### src/rtl/hazard_unit.sv
// Pipeline hazard detection: stalls on RAW matches, redirects/flushes on taken branches; HAZARD_FORWARD_EN enables EX operand forwarding.
// Latency: outputs are combinational from inputs and the RUN/STALL state, so a detected hazard stalls in the same cycle.
// Backpressure: data_hazard holds PC and IF/ID for the full stall length; a taken branch overrides any stall.
module hazard_unit (
    input  logic       clk,
    input  logic       rst,
    input  logic [4:0] id_rs1,
    input  logic [4:0] id_rs2,
    input  logic       id_rs1_used,
    input  logic       id_rs2_used,
    input  logic [4:0] ex_rd,
    input  logic [4:0] mem_rd,
    input  logic [4:0] wb_rd,
    input  logic       ex_we,
    input  logic       mem_we,
    input  logic       wb_we,
    input  logic       ex_is_load,
    input  logic [4:0] ex_rs1,
    input  logic [4:0] ex_rs2,
    input  logic       ex_branch_taken,
    output logic       data_hazard,
    output logic       control_hazard,
    output logic       flush_ifid,
    output logic       flush_idex,
    output logic [1:0] fwd_a,
    output logic [1:0] fwd_b
);

    localparam logic [0:0] RUN   = 1'b0;
    localparam logic [0:0] STALL = 1'b1;

    logic [0:0] state, state_nxt;
    logic [1:0] cnt, cnt_nxt;
    logic [1:0] need;
    logic       ex_hit, mem_hit, wb_hit;
    logic [1:0] fwd_a_raw, fwd_b_raw;

    // x0 is hardwired to zero, so it never participates in a match.
    function automatic logic hit(input logic [4:0] src, input logic used,
                                 input logic [4:0] dst, input logic we);
        return we && used && (dst != 5'd0) && (src == dst);
    endfunction

    assign ex_hit  = hit(id_rs1, id_rs1_used, ex_rd, ex_we)
                   | hit(id_rs2, id_rs2_used, ex_rd, ex_we);
    assign mem_hit = hit(id_rs1, id_rs1_used, mem_rd, mem_we)
                   | hit(id_rs2, id_rs2_used, mem_rd, mem_we);
    assign wb_hit  = hit(id_rs1, id_rs1_used, wb_rd, wb_we)
                   | hit(id_rs2, id_rs2_used, wb_rd, wb_we);

`ifdef HAZARD_FORWARD_EN
    function automatic logic [1:0] fwd_sel(input logic [4:0] src);
        if (hit(src, 1'b1, mem_rd, mem_we))
            return 2'b01;
        else if (hit(src, 1'b1, wb_rd, wb_we))
            return 2'b10;
        else
            return 2'b00;
    endfunction

    // With forwarding only a load in EX cannot supply its result in time.
    assign need      = (ex_hit && ex_is_load) ? 2'd1 : 2'd0;
    assign fwd_a_raw = fwd_sel(ex_rs1);
    assign fwd_b_raw = fwd_sel(ex_rs2);

    logic unused_fwd_on;
    assign unused_fwd_on = mem_hit ^ wb_hit;
`else
    // Nearest writer dominates: it needs the longest wait.
    always_comb begin
        need = 2'd0;
        if (ex_hit)
            need = 2'd3;
        else if (mem_hit)
            need = 2'd2;
        else if (wb_hit)
            need = 2'd1;
    end

    assign fwd_a_raw = 2'b00;
    assign fwd_b_raw = 2'b00;

    logic unused_fwd_off;
    assign unused_fwd_off = ^{ex_is_load, ex_rs1, ex_rs2};
`endif

    always_comb begin
        data_hazard    = 1'b0;
        control_hazard = 1'b0;
        flush_ifid     = 1'b0;
        flush_idex     = 1'b0;
        fwd_a          = 2'b00;
        fwd_b          = 2'b00;
        if (!rst) begin
            fwd_a = fwd_a_raw;
            fwd_b = fwd_b_raw;
            if (ex_branch_taken) begin
                control_hazard = 1'b1;
                flush_ifid     = 1'b1;
                flush_idex     = 1'b1;
            end else if (state == STALL || need != 2'd0) begin
                data_hazard = 1'b1;
                flush_idex  = 1'b1;
            end
        end
    end

    always_comb begin
        state_nxt = state;
        cnt_nxt   = cnt;
        if (ex_branch_taken) begin
            state_nxt = RUN;
            cnt_nxt   = 2'd0;
        end else if (state == STALL) begin
            cnt_nxt = cnt - 2'd1;
            if (cnt == 2'd1)
                state_nxt = RUN;
        end else if (need > 2'd1) begin
            state_nxt = STALL;
            cnt_nxt   = need - 2'd1;
        end
    end

    always_ff @(posedge clk) begin
        if (rst) begin
            state <= RUN;
            cnt   <= 2'd0;
        end else begin
            state <= state_nxt;
            cnt   <= cnt_nxt;
        end
    end

endmodule

### config.mk
export PLATFORM = asap7
export DESIGN_NAME = hazard_unit
export DESIGN_NICKNAME = d
export VERILOG_FILES = /design/src/rtl/hazard_unit.sv
export SDC_FILE = /design/constraint.sdc
export NUM_CORES = 1
export LEC_CHECK = 0
export BUFFER_PORTS_ARGS = -buffer_cell BUFx2_ASAP7_75t_R
export CAP_MARGIN = 15
export CORE_MARGIN = 3
export CORE_UTILIZATION = 47
export CORNER = BC
export DETAILED_ROUTE_END_ITERATION = 16
export GPL_TIMING_DRIVEN = 0
export PLACE_DENSITY = 0.88
export RECOVER_POWER = 50
export SKIP_CTS_REPAIR_TIMING = 1
export SLEW_MARGIN = 30
export SYNTH_ARGS = -nofsm -noshare
export SYNTH_HDL_FRONTEND = slang
export SYNTH_SLANG_ARGS = --single-unit
export TNS_END_PERCENT = 10
### constraint.sdc
# times in ps, capacitances in fF
create_clock -name clk -period 310 [get_ports clk]
set_clock_uncertainty 20 [all_clocks]
set_input_delay 46.5 -clock clk [delete_from_list [all_inputs] [get_ports clk]]
set_output_delay 46.5 -clock clk [all_outputs]
set_load 0.5 [all_outputs]
## After elaboration in Yosys (flattened, before gate mapping)

Cells that the tools add are included.
Widths: inputs -> output; s select.

- Register bits: 3
- Bits of input ports: 44
- Output and inout bits: 8
- Logic and storage cells: 55

- Add/subtract/negate cells: 2
- Magnitude comparators: 1
- Equal/unequal tests: 7
- Multiplexer cells: 15
- Bitwise logic cells: 3
- Reductions and logical operators: 25

Operators with widths:

| cell | number |
|---|---|
| $eq 5x5->1 | 6 |
| $logic_and 1x1->1 | 18 |
| $reduce_bool 5->1 | 3 |
| $mux 1 | 11 |
| $mux 2 | 4 |
| $reduce_bool 2->1 | 2 |
| $sub 2x1->2 const B | 2 |
| $or 1x1->1 | 3 |
| $eq 2x1->1 const B | 1 |
| $gt 2x1->1 const B | 1 |
| $reduce_or 2->1 | 1 |
| $logic_or 1x1->1 | 1 |

## Longest topological paths before layout

Gate-level depths: netlist of the first run.

- Depth in word-level cells: 12
- Gate-level depth with buffers: 5
- Mapped depth without buffers: 5

## Worst setup path before layout of the first run

No wires, ideal clock.

- Kind: input port to output port
- Start point: in mem_rd[4]
- End point: out data_hazard
- Arrival: 181.8 ps
- Required time: 243.5 ps
- Path slack: 61.7 ps
- Stages: 5
- Path buffers: 0
- Path through: OR5x1 -> OA211x2 -> AND4x2 -> OR5x1 -> OA21x2

- Longest elaborated chain between the ends: 11
- Elaborated cells on any way between the ends: 15
- Classes of those cells: 2 x eq/ne; 5 x mux; 1 x bitwise; 7 x reduce/logical

RTL lines:

| item | line | RTL |
|---|---|---|
| from (decl) | 12 | `input logic [4:0] mem_rd,` |
| $reduce_bool 5->1 | 41 | `return we && used && (dst != 5'd0) && (src == dst);` |
| $logic_and 1x1->1 (2 in series) | 41 |  |
| $or 1x1->1 (*) | 47 | `\| hit(id_rs2, id_rs2_used, mem_rd, mem_we);` |
| $mux 2 (*) | 74 | `else if (mem_hit)` |
| $mux 2 (*) | 72 | `if (ex_hit)` |
| $reduce_bool 2->1 (*) | 101 | `end else if (state == STALL \|\| need != 2'd0) begin` |
| $logic_or 1x1->1 (*) | 101 |  |
| $mux 1 (*) | 101 |  |
| $mux 1 (*) | 97 | `if (ex_branch_taken) begin` |
| $mux 1 (*) | 94 | `if (!rst) begin` |
| to (decl) | 21 | `output logic data_hazard,` |

Mark *: on every way between the ends. The rest lies on a longest branch, timed or not.

## Final worst setup path of the first run

- Start point: in mem_rd[0]
- End point: out data_hazard

Same word-level chain as after synthesis.

==> flow_summary.yaml, run 1 <==
synthesis:
  syn_area_um2: 10.4
  synth_comb_area_leader: "XOR/XNOR gates"
  yosys.area_share.adder_pct: 0
  yosys.cell_types.count: 23
  synth_simple_gate_area_share_pct: 24.2
  synth_area_leaders: "XNOR2x2 (35%), DFFHQNx1 (8.4%), INVx1 (5.9%), OA211x2 (5.6%), OR5x1 (4.5%)"
  synth_seq_cells: 3
  syn_inst: 86
  async_flop_share_pct: 0
  synth_compound_area_share_pct: 22.1
  synth_top_cell_by_area: "XNOR2x2"
  synth_xor_area_share_pct: 35.4
  synth_warnings: 1
  synthFlopType: "DFFHQNx1"
  synth.most_common_cell: "XNOR2x2"
  ys_top_cells_by_count: "XNOR2x2 (23), INVx1 (14), AND2x2 (5), BUFx2 (5), OA211x2 (5)"
  avgSynthCellArea_um2: 0.121
  yosysSeqAreaShare_pct: 8.40
  synth_top_area_share_pct: 35.4
placement:
  gp_congestion: 0.509
  port_buffers: 36
  dp_hpwl_um: 312
  dpl.cell_count: 157
worst_setup_path:
  slowest_stage: "OR5x1"
  crit_arrival_ps: 215
  crit_path_cell_trace: "BUFx2 -> OR5x1 -> OA211x2 -> AND4x2 -> OR5x1 -> OA21x2 -> BUFx2"
  r2r-end: "state"
  crit_path_max_incr_delay_ps: 41
  critical_path_class: "in -> out"
  path_max_fanout: 4
  rr_worst_depth: 3
  required_ps: 244
  timing.rr.start: "state"
  cp-end-kind: "output port"
  ff2ff_setup_slack_ps: 165
  critPathLaunchType: "input port"
floorplan:
  start_util_pct: 51.9
  die_area_um2: 115
  die-height_um: 10.7
  num_rows: 16
  die_w_um: 10.7
  io_pins: 52
  fp.coreArea_um2: 20.1
route:
  wl_per_cell_um: 2.01
  drtIter0Drc: 18
  route.antenna.remaining_nets: 0
  wl_m3_um: 125
  wl_um: 323
  num_vias: 937
  firstDrtPassIters: 2
  m2Wirelength_um: 73
  route.m4.wl_um: 77
  top_layer_used: "M5"
  vias_per_cell: 5.82
  drt_drc_violations_left: 0
pwr:
  p_seq_share_pct: 17.3
  swShare_pct: 29.0
  power.leakage_nw: 9.46
  peakVddDrop_uv: 3050
  internal_power_uw: 63.8
  power_frac_clock_pct: 27.0
  pwr_density_cell_nw_per_um2: 6250
  switchingPower_uw: 26.0
  share_comb_of_total_power_pct: 55.7
  power_uw: 89.8
hold_path:
  min_from: "rst"
  min_to: "cnt[0]"
  hold_path.class: "in -> reg"
  whs_path_depth: 4
sta:
  worstMarginPinSlew_ps: 39.3
  period_minus_slack_ps: 282
  fmax_ghz: 3.55
  hold_viol_final: 0
  setup_viol: 0
  slew_headroom_pct: 87.7
  drv_slew: 0
  tns_ps: 0
  period_share_pct: 90.9
  rsz0062_at_grt: "no"
final_layout:
  drive_gt1_share_pct: 66.7
  syn_to_final_growth_pct: 38.1
  finish.utilization_pct: 71.7
  fin_nets: 174
  n_antenna_cell: 0
  fin_cells: 161
clock_tree:
  htree_num_levels: 1
  clock_sinks: 3
  root_buffer: "BUFx2"
  cts_tree: "done"
  cts_made_buffers: 3
  cts.path.max_buffers: 2
  clk_pin_slew_ps: 7
  insertion_delay_ps: 25
global_routing:
  grt_max_degree: 6
  grt_usage_pct: 3.41
  grt_pass1_vias: 984
  overflow: 0
  grt_pass1_wl_um: 467
status:
  status: "completed"
job:
  drv_cap: 0
[state kept, by name, summed over array words and instances (netlist names)]
register and count:
cnt 2, state 1
[kinds of logic after synthesis]
kind of cell | Yosys count
flip-flops | 3
XOR/XNOR | 23
buffers and inverters | 19
other | 1
AND/OR/NAND/NOR | 24
AO/OA/AOI/OAI | 16
[per-stage QoR]
step / cell area (µm²) / hold slack [ps] / setup WS [ps]
after detailed placement: 14.1 / 30.1 / 27.8
final: 14.4 / 28.4 / 28.1
after CTS: 14.4 / 28.2 / 27.9
after global placement: 14.1 / 29.4 / 28.4
after floorplan: 10.5 / 27.6 / 61.7
after global routing: 14.4 / 29.0 / 25.9
[metal layers]
layer	global-route usage [%]	up-vias
M1	-	387
M2	4.00	460
M3	5.82	66
M4	4.45	24
M5	3.05	0
M6	0	0
M7	0	-
[power groups by stage]
stage	Combinational, mW	Sequential (mW)	Clock [mW]
finish	0.0500	0.0155	0.0242
CTS	0.0500	0.0155	0.0246
floorplan	0.0314	0.0158	0
detailed placement	0.0500	0.0158	0
global placement	0.0492	0.0158	0
global route	0.0519	0.0155	0.0253
[cell type report]
| type | count | area (µm²) |
|---|---|---|
| Inverter | 14 | 0.612 |
| Buffer | 5 | 0.365 |
| Multi-Input combinational cell | 63 | 8.50 |
| Clock buffer | 4 | 0.292 |
| Tap cell | 32 | 0.933 |
| Timing Repair Buffer | 36 | 2.62 |
| Fill cell | 112 | 5.69 |
| Sequential cell | 3 | 0.875 |
| Tie cell | 4 | 0.175 |
[cells in the final DEF, fill, tap and decap left out, drive strengths merged]
cell type / netlist / routed
INV: 14 / 14
XNOR2: 23 / 23
AND3: 2 / 2
OA31: 2 / 2
TIELO: 1 / 4
AO33: 1 / 1
NOR2: 1 / 1
BUF: 5 / 45
NAND2: 2 / 2
NOR3: 2 / 2
OA222: 2 / 2
AOI211: 1 / 1
OR3: 1 / 1
AND5: 2 / 2
OA211: 5 / 5
OAI21: 1 / 1
DFFHQN: 3 / 3
OR5: 4 / 4
AOI22: 2 / 2
OA21: 2 / 2
AND4: 5 / 5
AND2: 5 / 5
[worst max-delay path by stage]
| stage | from | endpoint | slack (ps) | depth (start not counted) |
|---|---|---|---|---|
| after floorplan | mem_rd[4] | data_hazard | 62 | 5 |
| after global placement | mem_rd[0] | data_hazard | 28 | 7 |
| after detailed placement | mem_rd[0] | flush_idex | 28 | 7 |
| after CTS | mem_rd[0] | flush_idex | 28 | 7 |
| after global routing | mem_rd[0] | flush_idex | 26 | 7 |
| final | mem_rd[0] | data_hazard | 28 | 7 |
[worst max-delay path: cells and delay by family]
kind,cells,cell delay [ps]
AND/OR/NAND/NOR,3,93
AO/OA/AOI/OAI,2,48
buffers and inverters,2,27
Power figures use the tool's default switching activity.
==> inputs of run 2 (changes only) <==
Settings changed: ABC_AREA set to 1, CORE_UTILIZATION 47 to 53, PLACE_DENSITY 0.88 to 0.95.
==> run 2 against run 1 <==
Compared with the run above:
- utilization increased by 2.7 points
- critical path depth increased by 2
- via count increased by 24%
- synthesized cell count increased by 51%
- cell area increased by 33%
- worst hold slack improved by 0.53 ps
- first-iteration DRC count decreased by 39%
- sequential share of layout area decreased by 1.5 points
- power increased by 23%
- critical path type unchanged
- register-to-register slack about the same
- clock power about the same
- fmax increased by 13%
==> flow_summary.yaml, run 2 <==
status:
  status: "completed"
worst_setup_path:
  ff2ff_setup_slack_ps: 166
  rr_worst_depth: 4
  cp-end-kind: "output port"
  path_max_fanout: 3
  crit_arrival_ps: 182
  timing.rr.start: "state"
  r2r-end: "state"
  worstSetupEndpoint: "data_hazard"
  crit_path_max_incr_delay_ps: 27
  cp-startpoint: "id_rs1[2]"
  required_ps: 244
  critical_path_class: "in -> out"
  crit_path_cell_trace: "BUFx2 -> XOR2x2 -> NOR2x1 -> NAND3x1 -> NAND2x1 -> AOI21x1 -> AND2x2 -> AOI21x1 -> BUFx2"
  slowest_stage: "XOR2x2"
  critPathLaunchType: "input port"
sta:
  worst_slack_ps: 61.5
  hold_slack_ps: 28.9
  tns_ps: 0
  worstMarginPinSlew_ps: 35.1
  rsz0062_at_grt: "no"
  hold_viol_final: 0
  drv_slew: 0
  setup_viol: 0
  slew_headroom_pct: 89.0
  period_minus_slack_ps: 248
  period_share_pct: 80.1
  fmax_ghz: 4.02
floorplan:
  fp.coreArea_um2: 25.7
  start_util_pct: 58.7
  num_rows: 18
  die_w_um: 11.3
  die-height_um: 11.3
  io_pins: 52
  die_area_um2: 128
route:
  drtIter0Drc: 11
  wl_m3_um: 166
  route.m4.wl_um: 89
  m2Wirelength_um: 99
  num_vias: 1160
  route.antenna.remaining_nets: 0
  drt_drc_violations_left: 0
  wl_per_cell_um: 1.85
  firstDrtPassIters: 2
  wl_um: 387
  vias_per_cell: 5.55
clock_tree:
  insertion_delay_ps: 25
  cts_tree: "done"
  clk_pin_slew_ps: 7
  htree_num_levels: 1
  cts_made_buffers: 3
  cts.path.max_buffers: 2
  root_buffer: "BUFx2"
  clock_sinks: 3
pwr:
  pwr_density_cell_nw_per_um2: 5790
  internal_power_uw: 67.4
  power.leakage_nw: 12.7
  swShare_pct: 39.2
  share_comb_of_total_power_pct: 64.1
  power_frac_clock_pct: 22.0
  peakVddDrop_uv: 4150
  p_seq_share_pct: 13.9
  switchingPower_uw: 43.4
final_layout:
  fin_nets: 218
  multiInputGateArea_um2: 13.1
  regArea_um2: 0.875
  max_flop_register: "cnt"
  drive_gt1_share_pct: 39.9
  fill_cells: 132
  n_antenna_cell: 0
  fin_cells: 209
  syn_to_final_growth_pct: 26.8
  reg_top3: "cnt: 2 flops, state: 1 flops"
  largest_register_ffs: 2
  final_cell_mix: "BUFx2 (45), NAND2x1 (25), INVx1 (13), NOR2x1 (13), XNOR2x2 (12)"
  final_common_cell: "BUFx2"
synthesis:
  avgSynthCellArea_um2: 0.116
  syn_inst: 130
  synth_seq_cells: 3
  syn_area_um2: 15.1
  synth_warnings: 1
  synthFlopType: "DFFHQNx1"
  async_flop_share_pct: 0
  synth.most_common_cell: "NAND2x1"
  synth_top_cell_by_area: "NAND2x1"
  yosysSeqAreaShare_pct: 5.80
  synth_top_area_share_pct: 14.5
  yosys.cell_types.count: 24
  ys_top_cells_by_count: "NAND2x1 (25), INVx1 (13), NOR2x1 (13), XNOR2x2 (12)"
  synth_area_leaders: "NAND2x1 (14%), XNOR2x2 (13%), XNOR2x1 (9.3%), XOR2x1 (8.1%), NOR2x1 (7.5%)"
placement:
  dpl.cell_count: 205
  port_buffers: 36
  gp_congestion: 0.529
  dp_hpwl_um: 380
  pre_cts_ws_ps: 61.1
global_routing:
  grt_pass1_vias: 1253
  grt_usage_pct: 3.80
  grt_pass1_wl_um: 607
  overflow: 0
  grt_max_degree: 6
hold_path:
  hold_path.class: "in -> reg"
job:
  drv_cap: 0
## run 2: cell types whose count changed in the layout (fill, tap and decap cells not counted), moves of 3 or more
cell,before,now
XNOR2x1,0,8
OA211x2,5,0
NAND2x1,2,25
NAND3x1,0,6
XNOR2x2,23,12
XOR2x1,0,7
AOI21x1,0,8
NOR2x1,1,13
AND4x1,4,0
XOR2x2,0,3
## run 2: power groups by stage
stage | logic [mW] | registers [mW] | clock network, mW
2_1_floorplan | 0.0478 | 0.0157 | 0
3_3_place_gp | 0.0696 | 0.0157 | 0
3_5_place_dp | 0.0714 | 0.0157 | 0
4_1_cts | 0.0715 | 0.0154 | 0.0244
5_1_grt | 0.0739 | 0.0154 | 0.0262
6_report | 0.0710 | 0.0154 | 0.0244
## run 2: per-layer routing
metal  vias up  global-route usage [%]  part of all wire [%]
M1         475                       -                     -
M5           0                    2.02                   8.3
M2         583                    5.53                    26
M3          86                    7.23                    43
M4          16                    4.13                    23
M6           0                       0                     0
M7           -                       0                     0
## run 2: critical path: cells and delay by family
kind                      cells  cell delay [ps]
and+or+nand+nor               4               55
xor gates and xnor gates      1               27
AOI/OAI and AO/OA             2               21
buffers and inverters         2               30
## run 2: area by class of cell
| cell class | count | share of cell area, % |
|---|---|---|
| buffer | 5 | 1.91 |
| clock buffer | 4 | 1.52 |
| inverter | 15 | 3.58 |
| multi-input combinational | 106 | 68.3 |
| sequential | 3 | 4.57 |
| tap | 36 | 5.49 |
| tie | 4 | 0.915 |
| timing repair buffer | 36 | 13.7 |
## run 2: cells by family (layout without fill, tap and decap cells)
family          after synthesis  count (layout)  synth area share (%)
simple gates                 59              59                  40.1
xor+xnor                     30              30                  33.3
other cells                   1               4                 0.290
flops                         3               3                  5.80
buf+inv                      20              60                  6.96
compound gates               17              17                  13.5
## run 2: stage by stage
stage,cell area (µm²),power (mW),utilization [%]
after floorplan,15.2,0.0635,-
after global placement,18.9,0.0853,73.5
after detailed placement,18.9,0.0871,73.5
after CTS,19.2,0.111,74.6
after global routing,19.1,0.115,74.4
final,19.1,0.111,74.4
## run 2: how the worst min path moves through the flow
stage / end / start / depth (start not counted)
finish: cnt[1] / ex_branch_taken / 4
CTS: cnt[1] / ex_branch_taken / 4
floorplan: cnt[1] / state / 2
global placement: cnt[1] / state / 2
global route: cnt[0] / ex_branch_taken / 4
detailed placement: cnt[1] / state / 2
==> inputs of run 3 (changes only) <==
Settings changed: CORE_UTILIZATION 53 to 49, PLACE_DENSITY 0.95 to 0.91.
Clock period 310 ps to 232 ps, I/O delays scaled along.
==> run 3 against run 2 <==
Compared with the run above:
- utilization is 6.3 points lower
- clock power is 36% higher
- critical path type unchanged
- first-iteration DRC count grew to 2.7 times the previous value
- count of clock-buffer cells in the layout stayed put
- die area is 3.8% higher
- largest cell class unchanged
- cell area is 0.61% higher
- flip-flop and latch count stayed put
- global-route usage is 0.46 points lower
- largest power group unchanged
==> flow_summary.yaml, run 3 (synthesized netlist as in run 2, its figures left out) <==
global_routing:
  grt_pass1_wl_um: 560
  grt_max_degree: 6
  grt_usage_pct: 3.34
  overflow: 0
  grt_pass1_vias: 1175
route:
  firstDrtPassIters: 3
  wl_per_cell_um: 1.74
  wl_um: 368
  drtIter0Drc: 30
  vias_per_cell: 5.48
  route.antenna.remaining_nets: 0
  drt_drc_violations_left: 0
  num_vias: 1157
sta:
  period_share_pct: 96.1
  fmax_ghz: 4.49
  hold_slack_ps: 18.0
  hold_viol_final: 0
  rsz0062_at_grt: "no"
  period_minus_slack_ps: 223
  setup_viol: 0
  drv_slew: 0
  tns_ps: 0
  slew_headroom_pct: 88.8
  worstMarginPinSlew_ps: 35.7
placement:
  dp_hpwl_um: 356
  port_buffers: 36
  gp_congestion: 0.525
pwr:
  internal_power_uw: 90.3
  share_comb_of_total_power_pct: 63.8
  power_frac_clock_pct: 22.4
  pwr_density_cell_nw_per_um2: 7710
  p_seq_share_pct: 13.9
  power.leakage_nw: 12.8
  peakVddDrop_uv: 5430
  switchingPower_uw: 58.0
  power_uw: 148
  swShare_pct: 39.1
hold_path:
  hold_path.class: "in -> reg"
  min_from: "ex_branch_taken"
  whs_path_depth: 4
  min_to: "cnt[0]"
floorplan:
  num_rows: 19
  fp.coreArea_um2: 28.3
  start_util_pct: 53.4
  die_area_um2: 133
  die_w_um: 11.5
  io_pins: 52
  die-height_um: 11.5
status:
  status: "completed"
final_layout:
  final_cell_mix: "BUFx2 (45), NAND2x1 (25), INVx1 (13), NOR2x1 (13), XNOR2x2 (12)"
  n_antenna_cell: 0
  largest_register_ffs: 2
  max_flop_register: "cnt"
  reg_top3: "cnt: 2 flops, state: 1 flops"
  fin_nets: 218
  syn_to_final_growth_pct: 27.5
  drive_gt1_share_pct: 39.9
  final_common_cell: "BUFx2"
worst_setup_path:
  cp-end-kind: "output port"
  r2r-end: "state"
  rr_worst_depth: 4
  crit_arrival_ps: 168
  critPathLaunchType: "input port"
  ff2ff_setup_slack_ps: 90
  timing.rr.start: "state"
  critical_path_class: "in -> out"
  required_ps: 177
  path_max_fanout: 3
clock_tree:
  insertion_delay_ps: 25
  clock_sinks: 3
  cts_tree: "done"
  clk_pin_slew_ps: 7
  cts.path.max_buffers: 2
  htree_num_levels: 1
  root_buffer: "BUFx2"
  cts_made_buffers: 3
job:
  drv_cap: 0
## run 3: critical path, stage by stage
cell and delay [ps]:
BUFx2 16, XOR2x2 26, NOR2x1 8, NAND3x1 13, NAND2x1 11, NAND2x1 14, NAND2x1 9, OAI21x1 14
NAND2x2 6, BUFx2 13
## run 3: worst max path at each step
stage | from | end | cells past startpoint
floorplan | mem_rd[2] | flush_idex | 8
global placement | id_rs1[2] | flush_idex | 10
detailed placement | id_rs2[4] | flush_idex | 10
CTS | id_rs2[4] | flush_idex | 10
global route | id_rs2[0] | flush_idex | 9
finish | id_rs1[2] | flush_idex | 10
## run 3: metrics by stage
stage               cells  util, %  worst slack [ps]  area (µm²)
finish                211     68.1              9.12        19.2
global route          211     68.1              2.99        19.2
CTS                   211     68.1              8.35        19.2
detailed placement    207     67.1              8.37        19.0
global placement      207     67.1              9.77        19.0
floorplan             133        -              46.8        15.2
## run 3: routing by layer
layer | vias to the layer above | global-route usage [%] | routed length [µm]
M7 | - | 0 | 0
M6 | 0 | 0 | 0
M5 | 0 | 1.57 | 28
M4 | 13 | 4.73 | 95
M3 | 79 | 5.53 | 144
M2 | 597 | 5.02 | 100
M1 | 468 | - | -
## run 3: final cells by class
type                    count  area (µm²)
clock buffers               4       0.292
tie cells                   4       0.175
plain buffers               5       0.365
fillers                   130        9.01
inverters                  15       0.685
well taps                  38        1.11
flip-flops and latches      3       0.875
multi-input cells         106        13.1
repair buffers             36        2.62
## run 3: power groups by stage
stage | Combinational (mW) | Clock [mW] | Sequential, mW
after CTS | 0.0948 | 0.0334 | 0.0206
after floorplan | 0.0639 | 0 | 0.0210
after global placement | 0.0931 | 0 | 0.0210
after global routing | 0.0981 | 0.0352 | 0.0206
after detailed placement | 0.0947 | 0 | 0.0210
final | 0.0945 | 0.0332 | 0.0206
